===== config.mk =====
export PLATFORM = asap7
export DESIGN_NAME = pc_fetch_unit_flat
export DESIGN_NICKNAME = d
export VERILOG_FILES = /design/src/rtl/pc_fetch_unit_if.sv /design/src/rtl/pc_fetch_unit.sv /design/src/flat_wrapper.sv
export SDC_FILE = /design/constraint.sdc
export NUM_CORES = 1
export LEC_CHECK = 0
export BUFFER_PORTS_ARGS = -buffer_cell BUFx2_ASAP7_75t_R
export CORE_ASPECT_RATIO = 0.9
export CORE_MARGIN = 2
export CORE_UTILIZATION = 53
export CORNER = BC
export CTS_CLUSTER_DIAMETER = 8
export CTS_CLUSTER_SIZE = 28
export DETAILED_ROUTE_END_ITERATION = 10
export PLACE_DENSITY = 0.84
export SLEW_MARGIN = 15
export SYNTH_ARGS = -nofsm -noshare
export SYNTH_HDL_FRONTEND = slang
export SYNTH_SLANG_ARGS = --single-unit

===== constraint.sdc =====
# times in ps, capacitances in fF
create_clock -name Clk -period 585 [get_ports Clk]
set_clock_uncertainty 15 [all_clocks]
set_input_delay 29.25 -clock Clk [delete_from_list [all_inputs] [get_ports Clk]]
set_output_delay 29.25 -clock Clk [all_outputs]
set_load 1 [all_outputs]

===== src/rtl/pc_fetch_unit_if.sv =====
// Fetch-unit bus: instruction-memory handshake, IR hand-off to control, and redirect inputs.
interface pc_fetch_unit_if #(
   parameter int XLEN  = 64,
   parameter int ILEN  = 32,
   parameter int CNT_W = 32
);
   logic             imem_req;
   logic [XLEN-1:0]  imem_addr;
   logic [ILEN-1:0]  imem_rdata;
   logic             imem_ready;
   logic [ILEN-1:0]  ir;
   logic             ir_valid;
   logic             instr_ack;
   logic             branch_req;
   logic             jump_req;
   logic [2:0]       branch_funct3;
   logic [XLEN-1:0]  rs1;
   logic [XLEN-1:0]  rs2;
   logic [XLEN-1:0]  target;
   logic [XLEN-1:0]  pc;
   logic [XLEN-1:0]  pc_plus4;
   logic             branch_taken;
   logic             fault;
   logic [CNT_W-1:0] retired;

   modport master (
      output imem_req, imem_addr, ir, ir_valid, pc, pc_plus4, branch_taken, fault, retired,
      input  imem_rdata, imem_ready, instr_ack, branch_req, jump_req, branch_funct3,
             rs1, rs2, target
   );

   modport slave (
      input  imem_req, imem_addr, ir, ir_valid, pc, pc_plus4, branch_taken, fault, retired,
      output imem_rdata, imem_ready, instr_ack, branch_req, jump_req, branch_funct3,
             rs1, rs2, target
   );
endinterface


===== src/rtl/pc_fetch_unit.sv =====
// Program counter and instruction-fetch sequencer for the multicycle RISC-V core.
// state | meaning
// START | one idle cycle after reset, memory ignored
// FETCH | imem_req high at pc, waiting for imem_ready
// HOLD  | ir valid, waiting for instr_ack from control
// HALT  | misaligned redirect seen, frozen until reset
module pc_fetch_unit #(
   parameter int              XLEN     = 64,
   parameter int              ILEN     = 32,
   parameter logic [XLEN-1:0] RESET_PC = '0,
   parameter int              CNT_W    = 32
) (
   input  logic          Clk,
   input  logic          Reset,
   pc_fetch_unit_if.master bus
);
   typedef enum logic [1:0] {START, FETCH, HOLD, HALT} stateT;

   stateT            state;
   logic [XLEN-1:0]  pcReg;
   logic [XLEN-1:0]  pcPlus4;
   logic [ILEN-1:0]  irReg;
   logic             irValid;
   logic             imemReq;
   logic             branchTaken;
   logic             faultReg;
   logic [CNT_W-1:0] retiredCnt;
   logic             condTrue;
   logic             redirect;
   logic             misaligned;

   assign pcPlus4 = pcReg + XLEN'(4);

   always_comb begin
      condTrue = 1'b0;
      case (bus.branch_funct3)
         3'b000:  condTrue = (bus.rs1 == bus.rs2);
         3'b001:  condTrue = (bus.rs1 != bus.rs2);
         3'b100:  condTrue = ($signed(bus.rs1) <  $signed(bus.rs2));
         3'b101:  condTrue = ($signed(bus.rs1) >= $signed(bus.rs2));
         3'b110:  condTrue = (bus.rs1 <  bus.rs2);
         3'b111:  condTrue = (bus.rs1 >= bus.rs2);
         default: condTrue = 1'b0;
      endcase
   end

   // jump_req wins over branch_req, so a jump never depends on funct3.
   assign redirect   = bus.jump_req | (bus.branch_req & condTrue);
   assign misaligned = (bus.target[1:0] != 2'b00);

   always_ff @(posedge Clk or negedge Reset) begin
      if (!Reset) begin
         state       <= START;
         pcReg       <= RESET_PC;
         irReg       <= '0;
         irValid     <= 1'b0;
         imemReq     <= 1'b0;
         branchTaken <= 1'b0;
         faultReg    <= 1'b0;
         retiredCnt  <= '0;
      end else begin
         branchTaken <= 1'b0;
         case (state)
            START: begin
               imemReq <= 1'b1;
               state   <= FETCH;
            end
            FETCH: begin
               if (bus.imem_ready) begin
                  irReg   <= bus.imem_rdata;
                  irValid <= 1'b1;
                  imemReq <= 1'b0;
                  state   <= HOLD;
               end
            end
            HOLD: begin
               if (bus.instr_ack) begin
                  irValid <= 1'b0;
                  if (redirect && misaligned) begin
                     faultReg <= 1'b1;
                     state    <= HALT;
                  end else begin
                     pcReg       <= redirect ? bus.target : pcPlus4;
                     branchTaken <= redirect;
                     retiredCnt  <= retiredCnt + CNT_W'(1);
                     imemReq     <= 1'b1;
                     state       <= FETCH;
                  end
               end
            end
            HALT: begin
               imemReq <= 1'b0;
               irValid <= 1'b0;
            end
            default: state <= START;
         endcase
      end
   end

   assign bus.imem_req     = imemReq;
   assign bus.imem_addr    = pcReg;
   assign bus.ir           = irReg;
   assign bus.ir_valid     = irValid;
   assign bus.pc           = pcReg;
   assign bus.pc_plus4     = pcPlus4;
   assign bus.branch_taken = branchTaken;
   assign bus.fault        = faultReg;
   assign bus.retired      = retiredCnt;
endmodule


===== src/flat_wrapper.sv =====
// flat-port wrapper written by rule: the top's interface ports become plain ports
module pc_fetch_unit_flat 
#(
   parameter int              XLEN     = 64,
   parameter int              ILEN     = 32,
   parameter logic [XLEN-1:0] RESET_PC = '0,
   parameter int              CNT_W    = 32
)
  (Clk, Reset, bus_imem_req, bus_imem_addr, bus_ir, bus_ir_valid, bus_pc, bus_pc_plus4, bus_branch_taken, bus_fault, bus_retired, bus_imem_rdata, bus_imem_ready, bus_instr_ack, bus_branch_req, bus_jump_req, bus_branch_funct3, bus_rs1, bus_rs2, bus_target);
  pc_fetch_unit_if #(.XLEN(XLEN), .ILEN(ILEN), .CNT_W(CNT_W)) bus_i ();
  input  logic Clk;
  input  logic Reset;
  output wire logic [$bits(bus_i.imem_req)-1:0] bus_imem_req;
  output wire logic [$bits(bus_i.imem_addr)-1:0] bus_imem_addr;
  output wire logic [$bits(bus_i.ir)-1:0] bus_ir;
  output wire logic [$bits(bus_i.ir_valid)-1:0] bus_ir_valid;
  output wire logic [$bits(bus_i.pc)-1:0] bus_pc;
  output wire logic [$bits(bus_i.pc_plus4)-1:0] bus_pc_plus4;
  output wire logic [$bits(bus_i.branch_taken)-1:0] bus_branch_taken;
  output wire logic [$bits(bus_i.fault)-1:0] bus_fault;
  output wire logic [$bits(bus_i.retired)-1:0] bus_retired;
  input wire logic [$bits(bus_i.imem_rdata)-1:0] bus_imem_rdata;
  input wire logic [$bits(bus_i.imem_ready)-1:0] bus_imem_ready;
  input wire logic [$bits(bus_i.instr_ack)-1:0] bus_instr_ack;
  input wire logic [$bits(bus_i.branch_req)-1:0] bus_branch_req;
  input wire logic [$bits(bus_i.jump_req)-1:0] bus_jump_req;
  input wire logic [$bits(bus_i.branch_funct3)-1:0] bus_branch_funct3;
  input wire logic [$bits(bus_i.rs1)-1:0] bus_rs1;
  input wire logic [$bits(bus_i.rs2)-1:0] bus_rs2;
  input wire logic [$bits(bus_i.target)-1:0] bus_target;
  assign bus_imem_req = bus_i.imem_req;
  assign bus_imem_addr = bus_i.imem_addr;
  assign bus_ir = bus_i.ir;
  assign bus_ir_valid = bus_i.ir_valid;
  assign bus_pc = bus_i.pc;
  assign bus_pc_plus4 = bus_i.pc_plus4;
  assign bus_branch_taken = bus_i.branch_taken;
  assign bus_fault = bus_i.fault;
  assign bus_retired = bus_i.retired;
  assign bus_i.imem_rdata = bus_imem_rdata;
  assign bus_i.imem_ready = bus_imem_ready;
  assign bus_i.instr_ack = bus_instr_ack;
  assign bus_i.branch_req = bus_branch_req;
  assign bus_i.jump_req = bus_jump_req;
  assign bus_i.branch_funct3 = bus_branch_funct3;
  assign bus_i.rs1 = bus_rs1;
  assign bus_i.rs2 = bus_rs2;
  assign bus_i.target = bus_target;
  pc_fetch_unit #(.XLEN(XLEN), .ILEN(ILEN), .RESET_PC(RESET_PC), .CNT_W(CNT_W)) u_core (.Clk(Clk), .Reset(Reset), .bus(bus_i));
endmodule

===== asap7_excerpts/config.mk =====
# Excerpt of asap7/config.mk
# A value set with ?= is a default, which the design's own settings replace.
export DONT_USE_CELLS          = *x1p*_ASAP7* *xp*_ASAP7*
export DONT_USE_CELLS          += SDF* ICG*
export PLACE_DENSITY ?= 0.60
export MIN_ROUTING_LAYER       ?= M2
export MIN_CLK_ROUTING_LAYER   ?= M4
export MAX_ROUTING_LAYER       ?= M7

===== asap7_excerpts/tech.lef =====
# Excerpt of asap7/lef/asap7_tech_1x_201209.lef
LAYER M1
  TYPE ROUTING ;
  DIRECTION VERTICAL ;
  PITCH 0.036 ;
  WIDTH 0.018 ;
END M1
LAYER M2
  TYPE ROUTING ;
  DIRECTION HORIZONTAL ;
  WIDTH 0.018 ;
  PITCH 0.045 0.036 ;
END M2
LAYER M3
  TYPE ROUTING ;
  DIRECTION VERTICAL ;
  PITCH 0.036 ;
  WIDTH 0.018 ;
END M3
LAYER M4
  TYPE ROUTING ;
  DIRECTION HORIZONTAL ;
  PITCH 0.048 ;
  WIDTH 0.024 ;
END M4
LAYER M5
  TYPE ROUTING ;
  DIRECTION VERTICAL ;
  PITCH 0.048 ;
  WIDTH 0.024 ;
END M5
LAYER M6
  TYPE ROUTING ;
  DIRECTION HORIZONTAL ;
  PITCH 0.064 ;
  WIDTH 0.032 ;
END M6
LAYER M7
  TYPE ROUTING ;
  DIRECTION VERTICAL ;
  PITCH 0.064 ;
  WIDTH 0.032 ;
  TYPE ROUTING ;
  DIRECTION VERTICAL ;
END M7
# Excerpt of asap7/lef/asap7sc7p5t_28_R_1x_220121a.lef
SITE asap7sc7p5t
  CLASS CORE ;
  SIZE 0.054 BY 0.270 ;
END asap7sc7p5t

===== asap7_excerpts/setRC.tcl =====
# Excerpt of asap7/setRC.tcl
# kohm/um and fF/um, for estimates until the routed wires are extracted.
set_layer_rc -layer M2 -resistance 4.62311E-02 -capacitance 1.84542E-01
set_layer_rc -layer M3 -resistance 3.63251E-02 -capacitance 1.53955E-01
set_layer_rc -layer M4 -resistance 2.03083E-02 -capacitance 1.89434E-01
set_layer_rc -layer M5 -resistance 1.93005E-02 -capacitance 1.71593E-01
set_layer_rc -layer M6 -resistance 1.18619E-02 -capacitance 1.76146E-01
set_layer_rc -layer M7 -resistance 1.25311E-02 -capacitance 1.47030E-01
set_wire_rc -signal -resistance 3.23151E-02 -capacitance 1.73323E-01
set_wire_rc -clock -resistance 5.13971E-02 -capacitance 1.44549E-01

===== asap7_excerpts/cells.lib =====
/* Excerpt of the cell library that the flow read, with its values unchanged. It holds, for a
   selection of cell families, the type with the most instances after synthesis. Some cells of the
   worst setup path after layout are included. Some of that path's arcs have their delay table, with
   only the index points near the path's slews and loads. Of an arc's conditions, only those that
   set its delay on the path are kept. The other tables are samples, cut to their first index
   points. Units and nominal conditions, the same in each file, are given once. Everything else is
   left out. */
/* asap7/lib/NLDM/asap7sc7p5t_AO_RVT_FF_nldm_211120.lib.gz */
library (asap7sc7p5t_AO_RVT_FF_nldm_211120) {
  delay_model : table_lookup;
  capacitive_load_unit (1,ff);
  leakage_power_unit : "1pW";
  time_unit : "1ps";
  voltage_unit : "1V";
  nom_temperature : 0;
  nom_voltage : 0.77;
  operating_conditions (PVT_0P77V_0C) {
    process : 1;
    temperature : 0;
    voltage : 0.77;
  }
  cell (AO21x1_ASAP7_75t_R) {
    area : 0.08748;
    leakage_power () {
      value : 82.0151;
    }
    pin (Y) {
      direction : output;
      function : "(A1 * A2) + (B)";
      max_capacitance : 46.08;
    }
    pin (A1) {
      direction : input;
      capacitance : 0.620008;
    }
    pin (A2) {
      direction : input;
      capacitance : 0.634173;
    }
    pin (B) {
      direction : input;
      capacitance : 0.634463;
    }
  }
}
/* asap7/lib/NLDM/asap7sc7p5t_INVBUF_RVT_FF_nldm_220122.lib.gz */
library (asap7sc7p5t_INVBUF_RVT_FF_nldm_211120) {
  lu_table_template (delay_template_7x7_x1) {
    variable_1 : input_net_transition;
    variable_2 : total_output_net_capacitance;
  }
  cell (BUFx2_ASAP7_75t_R) {
    area : 0.0729;
    leakage_power () {
      value : 86.9786;
    }
    pin (Y) {
      direction : output;
      function : "A";
      max_capacitance : 92.16;
      timing () {
        related_pin : "A";
        timing_sense : positive_unate;
        timing_type : combinational;
        cell_fall (delay_template_7x7_x1) {
          index_1 ("10, 20, 40");
          index_2 ("1.44, 2.88");
          values ( \
            "15.033, 17.2451", \
            "18.1586, 20.3794", \
            "22.9131, 25.2633" \
          );
        }
      }
    }
    pin (A) {
      direction : input;
      capacitance : 0.577042;
    }
  }
  cell (INVx1_ASAP7_75t_R) {
    area : 0.04374;
    leakage_power () {
      value : 32.6162;
    }
    pin (Y) {
      direction : output;
      function : "!A";
      max_capacitance : 46.08;
    }
    pin (A) {
      direction : input;
      capacitance : 0.683716;
    }
  }
}
/* asap7/lib/NLDM/asap7sc7p5t_SIMPLE_RVT_FF_nldm_211120.lib.gz */
library (asap7sc7p5t_SIMPLE_RVT_FF_nldm_250407) {
  lu_table_template (delay_template_7x7) {
    variable_1 : input_net_transition;
    variable_2 : total_output_net_capacitance;
  }
  power_lut_template (power_template_7x7) {
    variable_1 : input_transition_time;
    variable_2 : total_output_net_capacitance;
  }
  cell (OR4x1_ASAP7_75t_R) {
    area : 0.10206;
    pin (Y) {
      direction : output;
      function : "(A) + (B) + (C) + (D)";
      max_capacitance : 46.08;
      timing () {
        related_pin : "D";
        timing_sense : positive_unate;
        timing_type : combinational;
        cell_fall (delay_template_7x7) {
          index_1 ("20, 40, 80");
          index_2 ("5.76, 11.52");
          values ( \
            "43.2724, 57.4055", \
            "45.8455, 59.9948", \
            "49.6212, 63.9987" \
          );
        }
      }
    }
    pin (A) {
      direction : input;
      capacitance : 0.65693;
    }
    pin (B) {
      direction : input;
      capacitance : 0.613645;
    }
    pin (C) {
      direction : input;
      capacitance : 0.612334;
    }
    pin (D) {
      direction : input;
      capacitance : 0.630443;
    }
  }
  cell (XNOR2x1_ASAP7_75t_R) {
    area : 0.17496;
    pin (Y) {
      direction : output;
      function : "(A * B) + (!A * !B)";
      max_capacitance : 46.08;
      timing () {
        related_pin : "B";
        timing_sense : positive_unate;
        timing_type : combinational;
        when : "A";
        cell_fall (delay_template_7x7) {
          index_1 ("10, 20");
          index_2 ("1.44, 2.88, 5.76");
          values ( \
            "16.2106, 19.374, 25.3237", \
            "19.1772, 22.3421, 28.3124" \
          );
        }
      }
    }
    pin (A) {
      direction : input;
      capacitance : 1.68122;
    }
    pin (B) {
      direction : input;
      capacitance : 1.69924;
    }
  }
  cell (XNOR2x2_ASAP7_75t_R) {
    area : 0.16038;
    cell_leakage_power : 154.365;
    leakage_power () {
      value : 154.365;
    }
    pin (Y) {
      direction : output;
      function : "(A * B) + (!A * !B)";
      max_capacitance : 92.16;
      internal_power () {
        related_pin : "B";
        rise_power (power_template_7x7) {
          index_1 ("5, 10, 20");
          index_2 ("1.44, 2.88");
          values ( \
            "1.28126, 1.30148", \
            "1.26902, 1.28803", \
            "1.2616, 1.28099" \
          );
        }
      }
    }
    pin (A) {
      direction : input;
      capacitance : 1.08224;
    }
    pin (B) {
      direction : input;
      capacitance : 1.01434;
    }
  }
}
/* asap7/lib/NLDM/asap7sc7p5t_SEQ_RVT_FF_nldm_220123.lib */
library (asap7sc7p5t_SEQ_RVT_FF_nldm_220123) {
  lu_table_template (delay_template_7x7) {
    variable_1 : input_net_transition;
    variable_2 : total_output_net_capacitance;
  }
  power_lut_template (passive_power_template_7x1) {
    variable_1 : input_transition_time;
  }
  cell (DFFASRHQNx1_ASAP7_75t_R) {
    area : 0.37908;
    leakage_power () {
      value : 190.671;
    }
    pin (QN) {
      direction : output;
      function : "IQN";
      max_capacitance : 46.08;
      timing () {
        related_pin : "CLK";
        timing_sense : non_unate;
        timing_type : rising_edge;
        cell_fall (delay_template_7x7) {
          index_1 ("5, 10, 20, 40");
          index_2 ("2.88, 5.76, 11.52");
          values ( \
            "46.7566, 56.3899, 71.9257", \
            "48.2945, 57.9249, 73.4601", \
            "51.0991, 60.73, 76.2625", \
            "55.2367, 64.8754, 80.4174" \
          );
        }
      }
    }
    pin (CLK) {
      direction : input;
      capacitance : 0.503152;
      internal_power () {
        when : "(!D * !RESETN * !SETN * !QN)";
        rise_power (passive_power_template_7x1) {
          index_1 ("5, 10");
          values ( \
            "0.3345, 0.32966" \
          );
        }
      }
    }
    pin (D) {
      direction : input;
      capacitance : 0.623429;
    }
    pin (RESETN) {
      direction : input;
      capacitance : 0.802909;
    }
    pin (SETN) {
      direction : input;
      capacitance : 1.16446;
    }
    ff (IQN,IQNN) {
      clear : "!SETN";
      clocked_on : "CLK";
      next_state : "!D";
      preset : "!RESETN";
    }
  }
}

======== Word level (Yosys, flattened, before mapping) ========
Index checks and enable logic that the tools add are counted.
word-level totals
  register bits after elaboration ......... 134
cells by class
  add/subtract/negate cells ............... 2
  order comparisons ....................... 4
  eq/ne operators ......................... 13
  mux-type cells .......................... 16
  bitwise operators ....................... 3
  reductions and logical operators ........ 12
operators by type and width
  operator               number
  $ge 64x64->1           2
  $lt 64x64->1           2
  $add 64x3->64 const B  1
  $eq 64x64->1           1
  $mux 64                1
  $ne 64x64->1           1
  $add 32x1->32 const B  1
  $reduce_and 3->1       5
  $eq 3x3->1 const B     4
  $mux 1                 8
  $mux 2                 3
  $ne 2x2->1 const B     3
  $pmux 1 s6             1
  $pmux 2 s3             1
  $reduce_bool 3->1      2
  $eq 2x2->1 const B     2
  $pmux 1 s4             1
  $eq 3x1->1 const B     1
  $logic_not 3->1        1
  $pmux 1 s3             1
  $eq 2x1->1 const B     1
  $logic_not 2->1        1
  $reduce_and 2->1       1
  $reduce_bool 2->1      1
  4 further kinds        4

======== Depth between registers and ports, before layout ========
  depth after elaboration ................. 8
  depth in mapped cells ................... 18
  depth with buffers taken out ............ 11

======== Worst setup path after synthesis ========
OpenSTA, ideal clock, no wires.
  kind .................................... register -> register
  start point ............................. register u_core.pcReg[3] (netlist: u_core.bus.imem_addr[3])
  end point ............................... register u_core.pcReg[63] (netlist: u_core.bus.imem_addr[63])
  setup time .............................. 6.0 ps
  data arrival time ....................... 408.9 ps
  required time ........................... 564.0 ps
  setup slack ............................. 155.2 ps
  stages on the path, launching flop included .. 18
  buffers on the path ..................... 6
  clock period less this slack ............ 429.8 ps
  path through ............................ DFFASRHQNx1 OR5x1 BUFx3 OR4x1 BUFx6f OR3x1 BUFx6f OR5x1 BUFx6f OR4x1 BUFx6f OR4x1 BUFx6f OR3x1 XNOR2x1 OR4x1 OAI21x1 AOI21x1
between the ends
  word-level cells in the longest chain between the ends .. 2
ends and longest elaborated chain
  what                    line                 RTL
  start, declared         pc_fetch_unit.sv:20  logic [XLEN-1:0] pcReg;
  start signal, assigned  pc_fetch_unit.sv:83  pcReg <= redirect ? bus.target : pcPlus4;
  $add 64x3->64           pc_fetch_unit.sv:32  assign pcPlus4 = pcReg + XLEN'(4);
  net bus_pc_plus4[63]    flat_wrapper.sv:18   output wire logic [$bits(bus_i.pc_plus4)-1:0] bus_pc_plus4;
  $mux 64                 pc_fetch_unit.sv:83
The timed path passes the listed nets, and every way through them passes these cells.
A chain may end at the register's enable or synchronous reset.

======== Worst setup path after layout ========
  start point ............................. register u_core.pcReg[2] (netlist: u_core.bus.imem_addr[2])
  end point ............................... output port bus_pc_plus4[63]
between the ends
  word-level cells in the longest chain between the ends .. 1
ends and longest elaborated chain
  what           line
  $add 64x3->64  pc_fetch_unit.sv:32
  end, declared  flat_wrapper.sv:18
No other way between the ends.

======== The excerpt's cells in the synthesized netlist ========
cells by type
  cell type                      number  area of all instances (µm²)
  INVx1                          254     11.110
  DFFASRHQNx1                    134     50.797
  XNOR2x2                        132     21.170
  BUFx2                          121     8.821
  AO21x1                         84      7.348
  OR4x1                          57      5.817
  XNOR2x1                        1       0.175
  types not in the excerpt (42)  676     78.061
  total                          1459    183.300

======== Worst setup path after layout, arc by arc ========
Loads are pin plus wire capacitance. Wire resistance can move a delay away from a plain table lookup.
launch
  kind .................................... register -> output
  clock arrival at the launching flip-flop .. 66.0 ps
arcs
  cell type    arc        edges         wire delay to the input (ps)  slew at the input (ps)  load (fF)  arc delay (ps)
  DFFASRHQNx1  CLK -> QN  rise -> fall  0.0                           13.8                    6.84       61.7
  OR5x1        A -> Y     fall -> fall  0.2                           47.1                    6.05       51.7
  OR4x1        D -> Y     fall -> fall  1.3                           40.3                    7.51       49.4
  OR3x1        A -> Y     fall -> fall  1.6                           46.0                    7.43       45.4
  OR5x1        D -> Y     fall -> fall  1.2                           43.8                    6.80       56.1
  OR4x1        B -> Y     fall -> fall  0.5                           43.4                    8.07       51.6
  OR4x1        C -> Y     fall -> fall  2.4                           49.6                    6.94       50.2
  OR3x1        B -> Y     fall -> fall  0.9                           42.5                    1.81       30.1
  XNOR2x1      B -> Y     fall -> fall  0.1                           15.0                    1.55       17.9
  BUFx2        A -> Y     fall -> fall  0.1                           14.5                    1.52       16.5
end of the path
  data arrival time ....................... 505.3 ps
  required time ........................... 540.8 ps
  setup slack ............................. 35.5 ps

==> run metrics <==
postcts setup bufs=0; crit path DAT=505 ps; VDD IR max=about 2.4 mV; Via density=around 7.4; die height=between 20 and 25 um; FMAX=between 1500 and 2000 MHz; area post-placement=roughly 220 um2; Max-cap violations=0; Tot Pwr=1.50 mW; CTS root buf=BUFx4; fin worst setup slack=roughly 35 ps; Seq/Total Area, Yosys=between 20% and 30%; crit end category=primary output; Tmin final=approximately 550 ps; Setup WS pre-CTS=between 100 and 150 ps; delay-heaviest family, CP=simple AND/OR/NAND/NOR gates; Seq cells post-synth=134; HPWL Detailed=4520 um; Slew headroom=around 16%; clk buf depth=2; CP Class=reg2out; share of power burned in registers=just under 30%; GP Congestion=approximately 0.61; slowest stage delay, CP=about 62 ps; crit-path max FO=9; Routed WL=approximately 6300 um; post-synth top area cell=DFFASRHQNx1; DR iter-0 viols=~540; Core Rows=64; Synth warnings=1; final hold vios=0; die area=about 510 um2; syn_area_per_cell=about 0.13 um2; Final ANT Viol Nets=0; Slew Limit Fails=0; final setup vio count=0; clk sinks=134; sw frac=~37%; Logic pwr share=46.7%; Post-synth top flop=DFFASRHQNx1; fraction of registers with async set/reset=100%; static leakage=roughly 150 nW; residual DRC count=0; Post-layout nets=2519; CTS tree=built; top cells by area, synth=DFFASRHQNx1 (28%), XNOR2x2 (12%), INVx1 (6.1%); Clk pwr share=23.7%; critical path, cell by cell=OR5x1, OR4x1, OR3x1, OR5x1, OR4x1, OR4x1, OR3x1, XNOR2x1, BUFx2; # port buffers=492; number of global-route vias before repair=around 17000; CTS H-tree depth=4; Clk pin slew, worst setup/hold paths=14 ps; Inserted Clock Buffers=17; NetSw=~0.55 mW; DR WL/cell=between 2 and 3 um; Ant. Diodes=0; status=finished, final reports clean; Power per Cell Area=about 6100 nW/um2; worst-skew pair later-pin latency=roughly 66 ps; CP required=541 ps; crit-path most repeated cell=OR4x1; worst min-delay path class=in2reg; detailed-route via count=~18000; largest net degree at the start of global routing=70; share of the synthesized area in the top cell type=between 20 and 30%; cells after synthesis=around 1500; mapped cell area=approximately 180 um2; element type at the critical path start=flop; GR Overflow Total=0; Tightest Pin Transition=around 270 ps; RSZ-0062 raised after global routing=false; first drt pass iteration count=4; Distinct cells, synth=a little under 50; CORE AREA=338 um2; internal power=around 0.95 mW; Area Growth Syn to Fin=34.5%; Initial Util=a little over half; GRT Resource Usage Total=between 10 and 15%; fin crit share=between 90% and 100%; Die Width=between 20 and 25 um; first-pass GRT wire length=between 9000 and 10000 um; setup_tns=0 ps; share of layout cells above drive strength 1=roughly 55%; fin area=~250 um2; CP max-delay cell=DFFASRHQNx1; CP bufs+invs=1; Top-Level Pins=about 490
==> worst min-delay path, delay by kind of cell <==
kind                   cells  cell delay (ps)
buffers and inverters      4               42
AO/OA/AOI/OAI              2               23
==> final cells by class <==
type / count / area (um2)
fillers: 1528 / 91.2
inverters: 254 / 11.1
multi-input cells: 931 / 110
well taps: 128 / 3.73
clock buffers: 20 / 3.75
tie cells: 134 / 5.86
repair buffers: 814 / 59.6
flip-flops and latches: 134 / 50.8
clock inverters: 12 / 1.34
==> registers in the layout, indices dropped and copies added, names as in the netlist <==
| name | count |
|---|---|
| u_core.state | 2 |
| u_core.bus.ir_valid | 1 |
| u_core.bus.branch_taken | 1 |
| u_core.bus.fault | 1 |
| u_core.bus.imem_addr | 64 |
| u_core.bus.retired | 32 |
| u_core.bus.ir | 32 |
| u_core.bus.imem_req | 1 |
==> cells in the final DEF, fill, tap and decap left out, drive strengths merged, types with 6 or more instances in the layout <==
cell type	synthesis	routed
NAND2	22	22
BUF	139	834
AO211	13	13
OR3	61	61
TIEHI	1	134
AND5	8	8
AO221	15	15
AOI211	6	6
AND2	61	61
DFFASRHQN	134	134
AO32	15	15
OR2	26	26
AO22	12	12
OAI21	31	31
OAI22	23	23
OR5	24	24
AND4	36	36
OA21	55	55
NOR2	67	67
AND3	27	27
AOI21	38	38
OR4	60	60
XNOR2	133	133
OA211	39	39
AO31	8	8
MAJ	25	25
INV	254	265
AO21	84	84
OA31	22	22
==> stage by stage <==
step / hold WS, ps / util [%] / cells
after floorplan: -2.65 / - / 1592
after global placement: 25.5 / 64.8 / 2085
after detailed placement: 25.2 / 64.8 / 2085
after CTS: 0.298 / 73.0 / 2427
after global routing: 0.268 / 73.0 / 2427
final: 1.92 / 73.0 / 2427
==> kinds of logic after synthesis <==
| kind of cell | synth area share (%) |
|---|---|
| and+or+nand+nor | 20.7 |
| buffers and inverters | 12.1 |
| AOI/OAI and AO/OA | 25.9 |
| xor gates and xnor gates | 11.7 |
| DFF | 27.7 |
| adders and majority gates | 1.79 |
| other | 0.0239 |
==> power by group through the flow <==
stage	Combinational, mW	Sequential (mW)	Clock, mW
final	0.701	0.445	0.355
after global routing	0.729	0.448	0.365
after CTS	0.691	0.442	0.354
after detailed placement	0.615	0.448	0
after global placement	0.608	0.446	0
after floorplan	0.413	0.438	0
==> synthesized netlist by cell type, types with 3 or more instances <==
library cell	instances
INVx1	254
DFFASRHQNx1	134
XNOR2x2	132
BUFx2	121
AO21x1	84
NOR2x1	67
AND2x2	61
OR4x1	57
OA21x2	55
OR3x1	47
OA211x2	39
AOI21x1	38
AND4x1	35
OAI21x1	31
AND3x1	27
MAJx2	25
OR5x1	24
OAI22x1	23
NAND2x1	22
OA31x2	22
OR2x2	20
AO221x1	15
AO32x1	15
AO211x2	13
AO22x1	12
OR3x2	11
BUFx6f	9
AND5x1	8
AO31x2	8
AOI211x1	6
OR2x4	6
AOI22x1	4
BUFx4f	4
NAND3x1	4
BUFx3	3
OR3x4	3
OR4x2	3
==> routing by layer <==
metal  up-vias  track usage (%)  routed length (um)
M1        6504                -                   -
M2        9248             27.6                1800
M3        1829             29.7                3010
M4         340             7.60                1080
M5           4             4.65                 382
M6           2                0                   3
M7           -            0.112                   6
==> path summary, 6_finish.rpt <==
path,end,depth (start not counted),startpoint,slack (ps)
worst min-delay path,u_core.bus.imem_addr[3],6,bus_target[3],2
min in group asynchronous,u_core.bus.imem_addr[17],4,Reset,5
worst max-delay path,bus_pc_plus4[63],9,u_core.bus.imem_addr[2],35
worst min register to register,u_core.bus.imem_addr[1],1,u_core.bus.imem_addr[1],26
worst max register to register,u_core.bus.imem_addr[63],13,u_core.bus.imem_addr[2],62
max in group asynchronous,u_core.bus.ir[17],5,Reset,444
==> what timing repair did <==
| item | 4_1_cts | 5_1_grt |
|---|---|---|
| setup endpoints to repair | 0 | 0 |
| hold buffers | 310 | 0 |
| resized for setup | 0 | 0 |
| endpoints found under the hold margin | 174 | 0 |
Power figures use the tool's default switching activity.
